### src/rtl/scoreboard_pkg.sv
// Shared types and defaults for the register scoreboard.
// Default widths used by the scoreboard and regfile ports.
package scoreboard_pkg;

    localparam int ADDR_W_DEF = 5;
    localparam int NREGS_DEF  = 1 << ADDR_W_DEF;

    typedef logic [ADDR_W_DEF-1:0] reg_addr_t;
    typedef logic [NREGS_DEF-1:0]  reg_mask_t;

endpackage

### src/rtl/decoder_onehot.sv
// Gate-level binary to one-hot decoder with enable.
// Each output is the AND of matching address literals.
module decoder_onehot #(
    parameter int ADDR_W = 5
) (
    input  logic [ADDR_W-1:0]      in,
    input  logic                   en,
    output logic [(1<<ADDR_W)-1:0] out
);

    localparam int NOUT = 1 << ADDR_W;

    for (genvar i = 0; i < NOUT; i++) begin : g_out
        logic [ADDR_W-1:0] m;
        for (genvar b = 0; b < ADDR_W; b++) begin : g_bit
            if (((i >> b) & 1) == 1) begin : g_pos
                assign m[b] = in[b];
            end else begin : g_neg
                assign m[b] = ~in[b];
            end
        end
        assign out[i] = en & (&m);
    end

endmodule

### src/rtl/reg_scoreboard_decoded.sv
// Register busy scoreboard with RAW/WAW issue stall
// and a registered one-hot regfile write-enable bus.
module reg_scoreboard_decoded
    import scoreboard_pkg::*;
#(
    parameter int ADDR_W    = ADDR_W_DEF,
    parameter int ZERO_REG  = 1,
    parameter int WB_BYPASS = 1
) (
    input  logic                     clock,
    input  logic                     reset_n,
    input  logic                     iss_valid,
    output logic                     iss_ready,
    input  logic [ADDR_W-1:0]        iss_rd,
    input  logic                     iss_rd_en,
    input  logic [ADDR_W-1:0]        iss_rs1,
    input  logic                     iss_rs1_en,
    input  logic [ADDR_W-1:0]        iss_rs2,
    input  logic                     iss_rs2_en,
    input  logic                     wb_valid,
    input  logic [ADDR_W-1:0]        wb_rd,
    output logic [(1<<ADDR_W)-1:0]   wr_onehot,
    output logic [(1<<ADDR_W)-1:0]   busy,
    output logic [ADDR_W:0]          busy_count
);

    localparam int   NREGS = 1 << ADDR_W;
    localparam logic BYP   = (WB_BYPASS != 0);
    localparam logic KEEP0 = (ZERO_REG == 0);

    // Register 0 is masked out everywhere when it is hardwired.
    localparam logic [NREGS-1:0] ZMASK = {{(NREGS-1){1'b1}}, KEEP0};

    logic [NREGS-1:0] rd_oh;
    logic [NREGS-1:0] rs1_oh;
    logic [NREGS-1:0] rs2_oh;
    logic [NREGS-1:0] wb_oh;
    logic [NREGS-1:0] eb;
    logic [NREGS-1:0] busy_q;
    logic [NREGS-1:0] busy_d;
    logic [NREGS-1:0] wr_q;
    logic [NREGS-1:0] wr_d;
    logic [ADDR_W:0]  cnt_q;
    logic [ADDR_W:0]  cnt_d;
    logic             h1;
    logic             h2;
    logic             hw;
    logic             accept;

    decoder_onehot #(.ADDR_W(ADDR_W)) u_dec_rd (
        .in (iss_rd),
        .en (iss_rd_en),
        .out(rd_oh)
    );

    decoder_onehot #(.ADDR_W(ADDR_W)) u_dec_rs1 (
        .in (iss_rs1),
        .en (iss_rs1_en),
        .out(rs1_oh)
    );

    decoder_onehot #(.ADDR_W(ADDR_W)) u_dec_rs2 (
        .in (iss_rs2),
        .en (iss_rs2_en),
        .out(rs2_oh)
    );

    decoder_onehot #(.ADDR_W(ADDR_W)) u_dec_wb (
        .in (wb_rd),
        .en (wb_valid),
        .out(wb_oh)
    );

    // A same-cycle writeback can hide a busy bit from the hazard check.
    assign eb = busy_q & ~(wb_oh & {NREGS{BYP}}) & ZMASK;

    assign h1 = |(rs1_oh & eb);
    assign h2 = |(rs2_oh & eb);
    assign hw = |(rd_oh & eb);

    assign iss_ready = ~(h1 | h2 | hw);
    assign accept    = iss_valid & iss_ready;

    // Writeback clears first, then an accepted issue sets.
    assign busy_d = ((busy_q & ~wb_oh) | (rd_oh & {NREGS{accept}})) & ZMASK;
    assign wr_d   = wb_oh & ZMASK;

    // Popcount of the next busy map, registered alongside it.
    always_comb begin
        cnt_d = '0;
        for (int i = 0; i < NREGS; i++) begin
            cnt_d = cnt_d + (ADDR_W+1)'(busy_d[i]);
        end
    end

    // Scoreboard state and write-enable pipeline register.
    always_ff @(posedge clock or negedge reset_n) begin
        if (!reset_n) begin
            busy_q <= '0;
            wr_q   <= '0;
            cnt_q  <= '0;
        end else begin
            busy_q <= busy_d;
            wr_q   <= wr_d;
            cnt_q  <= cnt_d;
        end
    end

    assign busy       = busy_q;
    assign wr_onehot  = wr_q;
    assign busy_count = cnt_q;

endmodule

### config.mk
export PLATFORM = asap7
export DESIGN_NAME = reg_scoreboard_decoded
export DESIGN_NICKNAME = d
export VERILOG_FILES = /design/src/rtl/scoreboard_pkg.sv /design/src/rtl/decoder_onehot.sv /design/src/rtl/reg_scoreboard_decoded.sv
export SDC_FILE = /design/constraint.sdc
export NUM_CORES = 1
export LEC_CHECK = 0
export BUFFER_PORTS_ARGS = -buffer_cell BUFx2_ASAP7_75t_R
export CAP_MARGIN = 20
export CORE_MARGIN = 1
export CORE_UTILIZATION = 52
export CORNER = WC
export DETAILED_ROUTE_END_ITERATION = 10
export MAX_ROUTING_LAYER = M5
export PLACE_DENSITY = 0.84
export REMOVE_ABC_BUFFERS = 1
export SYNTH_ARGS = -nofsm -noshare
export SYNTH_HDL_FRONTEND = slang
export SYNTH_SLANG_ARGS = --single-unit
### constraint.sdc
# times in ps, capacitances in fF
create_clock -name clock -period 1276 [get_ports clock]
set_input_delay 127.6 -clock clock [delete_from_list [all_inputs] [get_ports clock]]
set_output_delay 127.6 -clock clock [all_outputs]
set_load 1 [all_outputs]
======== Word level (Yosys, flattened, before mapping) ========
Cells that the tools add are included.
cells by class
  $add $sub $neg .......................... 30
  bitwise operators ....................... 159
  reductions and logical operators ........ 131
operators with widths
  kind                  number
  AND reduction 5 bit   128
  AND 32 bit            5
  adder 6 x 1 -> 6 bit  25
  AND 1 bit             129
  OR reduction 32 bit   3
  inverter 32 bit       1
  OR 32 bit             1
  inverter 1 bit        21
  adder 5 x 1 -> 6 bit  1
  adder 4 x 1 -> 5 bit  1
  adder 3 x 1 -> 4 bit  1
  adder 2 x 1 -> 3 bit  1
  adder 1 x 1 -> 2 bit  1
  OR 1 bit              2
word-level totals
  bits in registers ....................... 68
  output and inout bits ................... 71
  word-level logic and storage cells ...... 323

======== Logic depth before layout (Yosys ltp) ========
Gate-level depths: netlist of the first run.
  word-level depth ........................ 43
  depth in mapped cells ................... 31
  mapped depth without buffers ............ 26

======== Hierarchy ========
From an unflattened synthesis of the first run, not the netlist that was laid out.
unflattened totals
  cells, all modules ...................... 554
  area total of the unflattened synthesis .. 73.337 um^2
modules (own cells, without submodules)
  module                  times used  cells an instance  area each (um^2)  sequential area each (um^2)
  reg_scoreboard_decoded  1           342                51.992            25.398
  decoder_onehot          4           53                 5.336             0.000

======== Least setup slack after synthesis of the first run ========
No wires, ideal clock.
  path kind ............................... in2reg
  start ................................... in wb_rd[3]
  end ..................................... reg cnt_q[3] (netlist: busy_count[3])
  library setup time ...................... 34.2 ps
  data arrival time ....................... 1416.2 ps
  slack ................................... -174.4 ps
  cell stages on the path ................. 30
  buffers on the path ..................... 4
  cell sequence ........................... BUFx6f -> AND4x2 -> AND3x1 -> BUFx6f -> OR4x1 -> AND4x1 -> AND4x1 -> AND5x1 -> AND4x2 -> BUFx12f -> BUFx12f -> AO21x2 -> FAx1 -> INVx1 -> FAx1 -> INVx1 -> FAx1 -> INVx1 -> FAx1 -> INVx1 -> FAx1 -> INVx1 -> FAx1 -> INVx1 -> FAx1 -> INVx1 -> FAx1 -> FAx1 -> XNOR2x2 -> XNOR2x2
between the ends
  elaborated cells on any way between the ends .. 107
RTL lines
  item                                     line                                                        source
  start: declaration                       reg_scoreboard_decoded.sv:21                                input logic [ADDR_W-1:0] wb_rd,
  AND reduction 5 bit (*)                  decoder_onehot.sv:22                                        assign out[i] = en & (&m);
  AND 1 bit (*)                            decoder_onehot.sv:22
  named net u_dec_wb.out[29]               decoder_onehot.sv:8                                         output logic [(1<<ADDR_W)-1:0] out
  inverter 32 bit (*)                      reg_scoreboard_decoded.sv:75                                assign eb = busy_q & ~(wb_oh & {NREGS{BYP}}) & ZMASK;
  AND 32 bit (*)                           reg_scoreboard_decoded.sv:75
  AND 32 bit (on tied branches)            reg_scoreboard_decoded.sv:77, reg_scoreboard_decoded.sv:78
  OR reduction 32 bit (on tied branches)   reg_scoreboard_decoded.sv:77, reg_scoreboard_decoded.sv:78
  OR 1 bit                                 reg_scoreboard_decoded.sv:81                                assign iss_ready = ~(h1 | h2 | hw);
  [5 not listed]                           --
  named net busy_d[2]                      reg_scoreboard_decoded.sv:40                                logic [NREGS-1:0] busy_d;
  adder 1 x 1 -> 2 bit (*)                 reg_scoreboard_decoded.sv:92                                cnt_d = cnt_d + (ADDR_W+1)'(busy_d[i]);
  adder 2 x 1 -> 3 bit (*)                 reg_scoreboard_decoded.sv:92
  adder 3 x 1 -> 4 bit (*)                 reg_scoreboard_decoded.sv:92
  adder 4 x 1 -> 5 bit (*)                 reg_scoreboard_decoded.sv:92
  adder 5 x 1 -> 6 bit (*)                 reg_scoreboard_decoded.sv:92
  adder 6 x 1 -> 6 bit (*) (25 in series)  reg_scoreboard_decoded.sv:92
  named net cnt_d[3]                       reg_scoreboard_decoded.sv:44                                logic [ADDR_W:0] cnt_d;
  end signal: assignment                   reg_scoreboard_decoded.sv:105                               cnt_q <= cnt_d;
  end: declaration                         reg_scoreboard_decoded.sv:43                                logic [ADDR_W:0] cnt_q;
The timed path passes the listed nets; every way through them passes the cells marked *.

======== Worst setup path in the final report of the first run ========
  start ................................... in wb_rd[4]
  end ..................................... reg cnt_q[3] (netlist: busy_count[3])
between the ends
  elaborated cells on any way between the ends .. 107
RTL lines
  item                                     line                                                        source
  inverter 1 bit                           decoder_onehot.sv:19                                        assign m[b] = ~in[b];
  AND reduction 5 bit                      decoder_onehot.sv:22
  AND 1 bit                                decoder_onehot.sv:22
  inverter 32 bit (*)                      reg_scoreboard_decoded.sv:75, reg_scoreboard_decoded.sv:85
  AND 32 bit (*)                           reg_scoreboard_decoded.sv:75, reg_scoreboard_decoded.sv:85
  AND 32 bit (on tied branches)            reg_scoreboard_decoded.sv:77, reg_scoreboard_decoded.sv:78
  OR reduction 32 bit (on tied branches)   reg_scoreboard_decoded.sv:77, reg_scoreboard_decoded.sv:78
  OR 1 bit (2 in series)                   reg_scoreboard_decoded.sv:81
  inverter 1 bit                           reg_scoreboard_decoded.sv:81
  AND 1 bit                                reg_scoreboard_decoded.sv:82                                assign accept = iss_valid & iss_ready;
  AND 32 bit                               reg_scoreboard_decoded.sv:85                                assign busy_d = ((busy_q & ~wb_oh) | (rd_oh & {NREGS{accept}})) & ZMASK;
  OR 32 bit (*)                            reg_scoreboard_decoded.sv:85
  named net busy_d[18]                     reg_scoreboard_decoded.sv:40
  adder 6 x 1 -> 6 bit (*) (14 in series)  reg_scoreboard_decoded.sv:92
  named net cnt_d[3]                       reg_scoreboard_decoded.sv:44
Marked as above.

==> results of run 1 <==
-- worst register-to-register path: stages, from the launching register on --
cell	delay [ps]
DFFASRHQNx1	104
AO21x1	44
OR3x1	31
AND4x1	50
AND4x1	51
AND5x1	68
AND4x2	70
BUFx6f	36
BUFx6f	24
AO21x2	36
FAx1	74
INVx1	31
FAx1	61
INVx1	29
FAx1	81
INVx1	32
FAx1	65
INVx1	26
FAx1	61
INVx1	27
FAx1	61
INVx1	27
FAx1	29
INVx1	27
FAx1	43
FAx1	50
XNOR2x2	71
XNOR2x2	43
-- how the worst max path moves through the flow --
stage,from,end
after global placement,wb_rd[4],busy_count[3]
final,wb_rd[4],busy_count[3]
after CTS,wb_rd[4],busy_count[3]
after global routing,wb_rd[4],busy_count[3]
after floorplan,wb_rd[4],busy_count[3]
after detailed placement,wb_rd[3],busy_count[3]
-- cells by family (layout without fill, tap and decap cells) --
| logic type | Yosys count | after routing | share of synthesized area, % |
|---|---|---|---|
| compound gates | 60 | 60 | 8.58 |
| xor+xnor | 6 | 6 | 1.28 |
| fa+ha+maj | 26 | 26 | 6.87 |
| buf+inv | 165 | 455 | 13.3 |
| flops | 67 | 67 | 33.8 |
| other cells | 2 | 70 | 0.116 |
| simple gates | 263 | 265 | 36.0 |
-- placed cells by master, fill, tap and decap left out, types with 18 or more instances in the layout --
cell type    instances
BUFx2              279
INVx1              119
DFFASRHQNx1         67
TIEHIx1             67
OR4x1               49
OR3x1               35
AND4x1              29
NOR2x1              29
AND3x1              28
AO21x2              27
FAx1                24
BUFx3               20
NAND2x1             18
-- routing by layer --
layer	part of all wire (%)	vias up	routed length [µm]
M4	15	158	363
M5	5.5	0	135
M1	-	2615	-
M2	30	3884	736
M7	0	-	0
M6	0	0	0
M3	50	848	1240
-- cell usage after synthesis, types with 2 or more instances --
cell	count	area, µm²
AND5x1	8	0.933
OR2x2	10	0.875
INVx1	120	5.25
AND3x1	30	2.62
BUFx6f	6	0.875
BUFx2	22	1.60
OR5x1	12	1.40
INVx2	3	0.175
OR4x1	49	5.00
DFFASRHQNx1	67	25.4
MAJx2	2	0.262
NAND2x1	18	1.57
FAx1	24	4.90
NOR2x2	2	0.292
BUFx12f	5	1.31
AO21x2	26	2.65
OA21x2	2	0.204
OA33x2	5	0.729
AOI21x1	4	0.467
BUFx3	7	0.612
XOR2x2	4	0.642
AND2x4	3	0.437
OA211x2	2	0.233
AND4x1	38	3.88
NOR2x1	29	2.54
AND5x2	9	2.62
OR3x1	35	3.06
AND4x2	2	0.233
AO21x1	17	1.49
AND2x2	17	1.49
XNOR2x2	2	0.321
-- timing repair --
action / CTS / global route
pin swaps: 32 / 18
setup buffers: 14 / 3
resized for setup: 42 / 3
setup endpoints to repair: 4 / 5
cloned: 2 / 0
-- final cells by class --
cell class / count / area, µm²
sequential: 67 / 25.4
timing repair buffer: 315 / 24.6
tie: 70 / 3.06
fill: 754 / 39.5
multi-input combinational: 357 / 40.2
clock inverter: 6 / 0.481
tap: 88 / 2.57
inverter: 124 / 5.53
clock buffer: 10 / 1.09
-- metrics by stage --
step	hold slack (ps)	TNS, ps	area, µm²	worst slack, ps	cells
finish	49.5	-355	103	-143	1037
global route	43.3	-635	103	-205	1037
CTS	49.7	-321	103	-133	1034
detailed placement	161	-995	98.6	-277	1002
global placement	158	-900	98.6	-253	1002
floorplan	99.4	-631	73.6	-206	616
-- registers in the layout (all words and copies together), names as in the netlist --
| name | count |
|---|---|
| busy | 31 |
| wr_onehot | 31 |
| busy_count | 5 |
-- power by group through the flow --
stage / Sequential (mW) / Combinational, mW / Clock [mW]
6_report: 0.0660 / 0.367 / 0.0326
5_1_grt: 0.0659 / 0.386 / 0.0345
2_1_floorplan: 0.0671 / 0.295 / 0
3_3_place_gp: 0.0668 / 0.360 / 0
3_5_place_dp: 0.0665 / 0.361 / 0
4_1_cts: 0.0656 / 0.372 / 0.0326
==> flow_summary_export.csv, run 1 <==
group,metric,value,unit
floorplanning,die_x,14.0,µm
sta,fmax,705,MHz
synthesis,synth-seq-cells,67,
power,p_switching,0.206,mW
placed_design,hpwl,2.02,mm
worst_setup_path,cp_slowest_cell,"FAx1",
run_status,status,"complete, but fails checks",
cts,root_buffer,"BUFx4",
cts,htree_levels,3,
worst_setup_path,reg2reg_to,"busy_count[3]",
cts,clkTransAtPathRegs,36,ps
finish,drive_above_1_share,46.3,%
worst_setup_path,required,1341,ps
power,p_int,0.259,mW
power,p_seq_share,14.2,%
grt,grt_max_degree,35,
grt,top_usage_layer,"M3",
floorplanning,fp.dieArea,197,µm²
floorplanning,fp.coreArea,142,µm²
run_status,violations,"negative setup slack",
worst_setup_path,worstPathArrival,1483,ps
route,ant_nets,0,
power,power.total,0.466,mW
route,avgViaCountPerCell,7.24,
worst_setup_path,start_kind,"input pin",
route,routed_wl,2.48,mm
sta,slew_viol_final,0,
power,leakage,1130,nW
finish,diodes,0,
worst_setup_path,crit_top_cell,"FAx1",
finish,layout.nets,995,
cts,clock-sinks,67,
route,drc,0,
worst_setup_path,crit_path_end_kind,"flop",
synthesis,ys.flop_type,"DFFASRHQNx1",
synthesis,async_reset_ff_share,100,%
worst_setup_path,max_stage_delay,81,ps
placed_design,io_buffers,94,
synthesis,yosysWarnings,1,
worst_setup_path,r2r_cells,27,
sta,tightest_slew,247,ps
hold_path,hold_path_class,"in2async",
route,routedWlPerCell,2.39,µm
grt,m3_usage,33.2,%
sta,hold_violations,0,
power,power_density,4530,mW/mm²
sta,worst_slack,-143,ps
worst_setup_path,path_class,"in2reg",
sta,finalCritPeriodShare,111,%
worst_setup_path,critPathBufInv,11,
grt,m4_usage,3.92,%
route,drtIter0Drc,189,
sta,slew_headroom,22.9,%
sta,setup_viol,4,
power,vdd_drop_max,0.00484,V
worst_setup_path,path_max_fanout,5,
finish,area_growth,36.9,%
grt,gr-usage-all-layers,20.2,%
grt,grt-ovfl-total,0,
synthesis,yosysUniqueCellTypes,40,
grt,grt_pass1_wl,3.73,mm
grt,grt_pass1_vias,6970,
sta,period_minus_slack,1419,ps
sta,rsz0062_at_grt,"true",
floorplanning,pin_count,98,
power,combPwrFrac,78.8,%
worst_setup_path,worstReg2RegStart,"busy[31]",
finish,final_util,72.2,%
worst_setup_path,crit_cells,30,
cts,cts_made_buffers,9,
worst_setup_path,path_delay_family,"adder cells",
floorplanning,start_util,52.8,%
route,via_count,7505,
synthesis,synth_area,75.1,µm²
sta,clock_skew,6.25,ps
floorplanning,die_h,14.0,µm
cts,tritoncts,"done",
route,drtPass1Iterations,6,
synthesis,synthCells,589,
synthesis,synth-seq-area-share,33.8,%
cts,ctsHoldBuffers,0,
power,swShare,44.2,%
grt,m2_usage,32.8,%
worst_setup_path,ff2ff_setup_slack,-104,ps
job,cap_violations,0,
cts,clock_latency,95,ps
placed_design,gp_congestion,0.896,
cts,cts_buffer_depth,2,
floorplanning,rows,44,
power,clock_power_share,7.0,%
synthesis,syn_avg_cell_area,0.128,µm²
No activity file was read; power rests on OpenSTA's default activity.
==> inputs of run 2 (changes only) <==
- CORE_UTILIZATION: 52 -> 48
- CTS_CLUSTER_SIZE: unset -> 24
- PLACE_DENSITY: 0.84 -> 0.79
==> run 2 against run 1 <==
Compared with the run above: the flow still finishes with violations (negative setup slack); highest routed layer unchanged; setup slack gained 28 ps; core utilization shrank 5.2 points; register-to-register slack gained 21 ps.
==> flow_summary_export.csv, run 2 (synthesized netlist as in run 1, its figures left out) <==
group,metric,value,unit
sta,hold_violations,0,
route,drtIter0Drc,235,
finish,fin_area,104,µm²
sta,fmax,719,MHz
grt,gr-usage-all-layers,18.1,%
finish,area_growth,38.1,%
floorplanning,die_x,14.5,µm
power,vdd_drop_max,0.00428,V
worst_setup_path,max_stage_delay,95,ps
floorplanning,die_h,14.5,µm
sta,clock_skew,6.15,ps
hold_path,hold_path_class,"in2async",
placed_design,hpwl,1.98,mm
floorplanning,fp.dieArea,211,µm²
finish,layout_common_cells,"BUFx2 (267), INVx1 (119), DFFASRHQNx1 (67), TIEHIx1 (67), OR4x1 (49)",
power,power_density,4520,mW/mm²
worst_setup_path,cp-startpoint,"wb_rd[2]",
sta,worst_slack,-115,ps
sta,setup-tns-final,-257,ps
sta,hold_slack,53.9,ps
cts,cts_buffer_depth,2,
finish,final_common_cell,"BUFx2",
worst_setup_path,worstReg2RegStart,"busy[31]",
route,drc,0,
sta,slew_viol_final,0,
sta,period_minus_slack,1391,ps
cts,clkTransAtPathRegs,32,ps
finish,nFillCells,842,
worst_setup_path,start_kind,"input pin",
worst_setup_path,worstPathArrival,1456,ps
route,drtPass1Iterations,4,
placed_design,io_buffers,94,
finish,diodes,0,
route,avgViaCountPerCell,7.19,
finish,final-seq-area,25.4,µm²
placed_design,pre_cts_ws,-282,ps
route,routedWlPerCell,2.35,µm
sta,tightest_slew,200,ps
worst_setup_path,required,1341,ps
floorplanning,rows,46,
route,routed_wl,2.43,mm
worst_setup_path,path_class,"in2reg",
placed_design,place_area,98.4,µm²
sta,slew_headroom,37.4,%
grt,grt_pass1_vias,6745,
worst_setup_path,cp_slowest_cell,"FAx1",
placed_design,gp_congestion,0.858,
grt,grt_max_degree,42,
sta,finalCritPeriodShare,109,%
worst_setup_path,crit_top_cell,"FAx1",
sta,rsz0062_at_grt,"true",
route,via_count,7441,
run_status,status,"complete, but fails checks",
grt,grt_pass1_wl,3.60,mm
job,cap_violations,0,
cts,root_buffer,"BUFx4",
route,ant_nets,0,
grt,grt-ovfl-total,0,
cts,htree_levels,3,
sta,setup_viol,4,
cts,tritoncts,"done",
cts,clock_latency,95,ps
cts,clock-sinks,67,
floorplanning,pin_count,98,
floorplanning,start_util,48.5,%
worst_setup_path,crit_path_end_kind,"flop",
run_status,violations,"negative setup slack",
cts,cts_made_buffers,9,
finish,multi_input_area,40.2,µm²
power,leakage,1160,nW
floorplanning,fp.coreArea,155,µm²
finish,drive_above_1_share,45.9,%
finish,layout.nets,989,
worst_setup_path,path_max_fanout,7,
-- run 2: area by class of cell --
type / count / area share [%]
clock inverters: 2 / 0.155
repair buffers: 310 / 24.1
well taps: 92 / 2.59
multi-input cells: 356 / 38.7
inverters: 124 / 5.37
flip-flops and latches: 67 / 24.5
clock buffers: 14 / 1.71
tie cells: 70 / 2.95
-- run 2: worst max-delay path: cells and delay by family --
family / cells / cell delay [ps]
adder cells (fa/ha/maj): 9 / 547
AND/OR/NAND/NOR: 7 / 346
buffers and inverters: 10 / 278
XOR/XNOR: 2 / 112
AO/OA/AOI/OAI: 1 / 38
-- run 2: timing repair --
| action | in CTS | in global routing |
|---|---|---|
| cloned | 1 | 0 |
| hold buffers | 0 | 0 |
| resized for setup | 59 | 1 |
| pin swaps | 50 | 8 |
| endpoints found under the hold margin | 0 | 0 |
| setup buffers | 14 | 5 |
| setup endpoints to repair | 5 | 4 |
-- run 2: path summary, 6_finish.rpt --
| kind | to | slack (ps) | depth (start not counted) |
|---|---|---|---|
| min in group clock | wr_onehot[14] | 86 | 3 |
| worst min register to register | busy[5] | 161 | 3 |
| worst max register to register | busy_count[3] | -83 | 26 |
| worst max-delay path | busy_count[3] | -115 | 29 |
| max in group asynchronous | busy[2] | 1043 | 2 |
| worst min-delay path | wr_onehot[15] | 54 | 1 |
-- run 2: power by group --
| part | internal [mW] | total [mW] | leakage (nW) | switching (mW) |
|---|---|---|---|---|
| Combinational | 0.185 | 0.364 | 985 | 0.178 |
| Clock | 0.0208 | 0.0386 | 34.3 | 0.0178 |
| Sequential | 0.0592 | 0.0662 | 145 | 0.00690 |
| Total | 0.265 | 0.469 | 1160 | 0.203 |
-- run 2: per-layer routing --
| metal | routed length [µm] | vias to the layer above | track usage [%] | part of all wire [%] |
|---|---|---|---|---|
| M1 | - | 2600 | - | - |
| M2 | 757 | 3888 | 30.4 | 31 |
| M3 | 1220 | 813 | 29.4 | 50 |
| M4 | 342 | 140 | 3.45 | 14 |
| M5 | 111 | 0 | 4.45 | 4.6 |
| M6 | 0 | 0 | - | 0 |
| M7 | 0 | - | - | 0 |
-- run 2: metrics by stage --
step	power (mW)	util, %	cells
floorplan	0.362	-	616
global placement	0.427	63.5	1001
detailed placement	0.428	63.5	1001
CTS	0.473	66.7	1031
global route	0.487	67.0	1035
finish	0.469	67.0	1035
==> inputs of run 3 (changes only) <==
- GPL_TIMING_DRIVEN: unset -> 0
- RECOVER_POWER: unset -> 50
==> run 3 against run 2 <==
Compared with the run above: the flow still finishes with violations (negative setup slack); via count decreased by 10%; first-iteration DRC count shrank 14%; critical path type unchanged; highest routed layer unchanged; clock power shrank 10%; routed wire length down 11%; critical path depth shrank 1; critical endpoint unchanged.
==> flow_summary_export.csv, run 3 (synthesized netlist as in run 1, its figures left out) <==
group,metric,value,unit
run_status,status,"complete, but fails checks",
run_status,violations,"negative setup slack",
sta,slew_headroom,32.4,%
floorplanning,start_util,48.5,%
route,via_count,6690,
finish,final_util,58.6,%
worst_setup_path,max_stage_delay,94,ps
sta,hold_violations,0,
sta,clock_skew,7.17,ps
sta,slew_viol_final,0,
grt,grt_pass1_wl,3.22,mm
worst_setup_path,path_class,"in2reg",
worst_setup_path,required,1341,ps
placed_design,io_buffers,94,
hold_path,hold_path_class,"in2async",
floorplanning,fp.dieArea,211,µm²
finish,area_growth,20.7,%
worst_setup_path,crit_top_cell,"FAx1",
grt,gr-usage-all-layers,16.1,%
route,drc,0,
worst_setup_path,path_delay_family,"adder cells",
placed_design,place_area,83.7,µm²
finish,final_common_cell,"BUFx2",
worst_setup_path,start_kind,"input pin",
placed_design,hpwl,1.62,mm
grt,grt-ovfl-total,0,
job,cap_violations,0,
placed_design,gp_congestion,0.805,
route,ant_nets,0,
power,vdd_drop_max,0.00606,V
route,avgViaCountPerCell,7.73,
sta,setup_viol,4,
worst_setup_path,path_max_fanout,7,
worst_setup_path,worstPathArrival,1485,ps
placed_design,dp_cells,804,
route,routedWlPerCell,2.51,µm
sta,worst_slack,-144,ps
cts,htree_levels,3,
cts,clock-sinks,67,
power,power.total,0.444,mW
finish,layout.nets,819,
sta,rsz0062_at_grt,"true",
grt,grt_max_degree,33,
floorplanning,die_h,14.5,µm
route,drtIter0Drc,201,
worst_setup_path,critPathBufInv,9,
finish,fin_area,90.7,µm²
finish,diodes,0,
route,wl_m4,380,µm
grt,grt_pass1_vias,5998,
route,wl_m3,1.04,mm
finish,layout_common_cells,"BUFx2 (123), INVx1 (115), DFFASRHQNx1 (67), TIEHIx1 (67), OR4x1 (49)",
floorplanning,pin_count,98,
cts,tritoncts,"done",
cts,clkTransAtPathRegs,34,ps
finish,stdcell_count,865,
cts,clock_latency,95,ps
sta,fmax,704,MHz
sta,finalCritPeriodShare,111,%
finish,drive_above_1_share,35.8,%
placed_design,pre_cts_ws,-392,ps
route,wl_m2,646,µm
route,routed.top_layer,"M5",
worst_setup_path,crit_path_end_kind,"flop",
sta,tightest_slew,216,ps
sta,period_minus_slack,1420,ps
worst_setup_path,cp_slowest_cell,"FAx1",
power,leakage,915,nW
cts,cts_buffer_depth,2,
cts,cts_made_buffers,9,
floorplanning,die_x,14.5,µm
power,power_density,4900,mW/mm²
route,routed_wl,2.17,mm
cts,ctsHoldBuffers,0,
route,drtPass1Iterations,5,
floorplanning,rows,46,
floorplanning,fp.coreArea,155,µm²
cts,root_buffer,"BUFx4",
==> run 3: metrics by stage <==
stage / hold slack, ps / setup TNS [ps]
after global placement: 134 / -1527
after floorplan: 99.4 / -631
after global routing: 29.7 / -608
final: 32.8 / -368
after detailed placement: 134 / -1542
after CTS: 28.5 / -376
==> run 3: report_power, final <==
group | internal, mW | switching (mW) | total, mW
Sequential | 0.0591 | 0.00942 | 0.0687
Combinational | 0.169 | 0.172 | 0.341
Clock | 0.0160 | 0.0186 | 0.0347
Total | 0.244 | 0.200 | 0.444
==> run 3: path summary, 6_finish.rpt <==
kind	startpoint	endpoint	slack, ps	cells past startpoint
max	iss_rs2[3]	busy_count[3]	-144	28
min	reset_n	wr_onehot[29]	33	1
max reg2reg	busy[31]	busy_count[3]	-123	26
min reg2reg	busy[5]	busy[5]	133	2
max in group asynchronous	reset_n	busy[26]	1077	2
min in group clock	wb_rd[1]	wr_onehot[30]	62	2
==> run 3: timing repair <==
item,CTS,global route
cloned,4,0
resized for setup,63,1
setup endpoints to repair,5,5
setup buffers,36,5
pin swaps,45,21
==> run 3: routing by layer <==
| metal | global-route usage [%] | vias up |
|---|---|---|
| M5 | 3.84 | 0 |
| M1 | - | 2265 |
| M7 | - | - |
| M3 | 24.4 | 854 |
| M6 | - | 0 |
| M2 | 27.4 | 3438 |
| M4 | 4.85 | 133 |
==> run 3: layout make-up <==
class                           count  area, µm²
Clock buffer                       11       1.30
Clock inverter                      5      0.423
Fill cell                         837       64.2
Inverter                          124       5.64
Multi-Input combinational cell    357       40.5
Sequential cell                    67       25.4
Tap cell                           92       2.68
Tie cell                           70       3.06
Timing Repair Buffer              138       11.6
Timing Repair inverter              1     0.0583
==> run 3: worst register-to-register path, stage by stage, from the launching register on <==
cell and delay, ps:
DFFASRHQNx1 107, AO21x2 48, OR3x1 32, AND4x1 50, AND4x1 51, AND5x1 60
AND4x2 73, BUFx6f 40, AO21x2 41, FAx1 76, INVx1 30, FAx1 94
INVx1 35, FAx1 69, INVx1 31, FAx1 65, INVx1 27, FAx1 62
INVx1 27, FAx1 62, INVx1 27, FAx1 28, INVx1 26, FAx1 46
FAx1 49, XNOR2x2 70, XNOR2x2 44
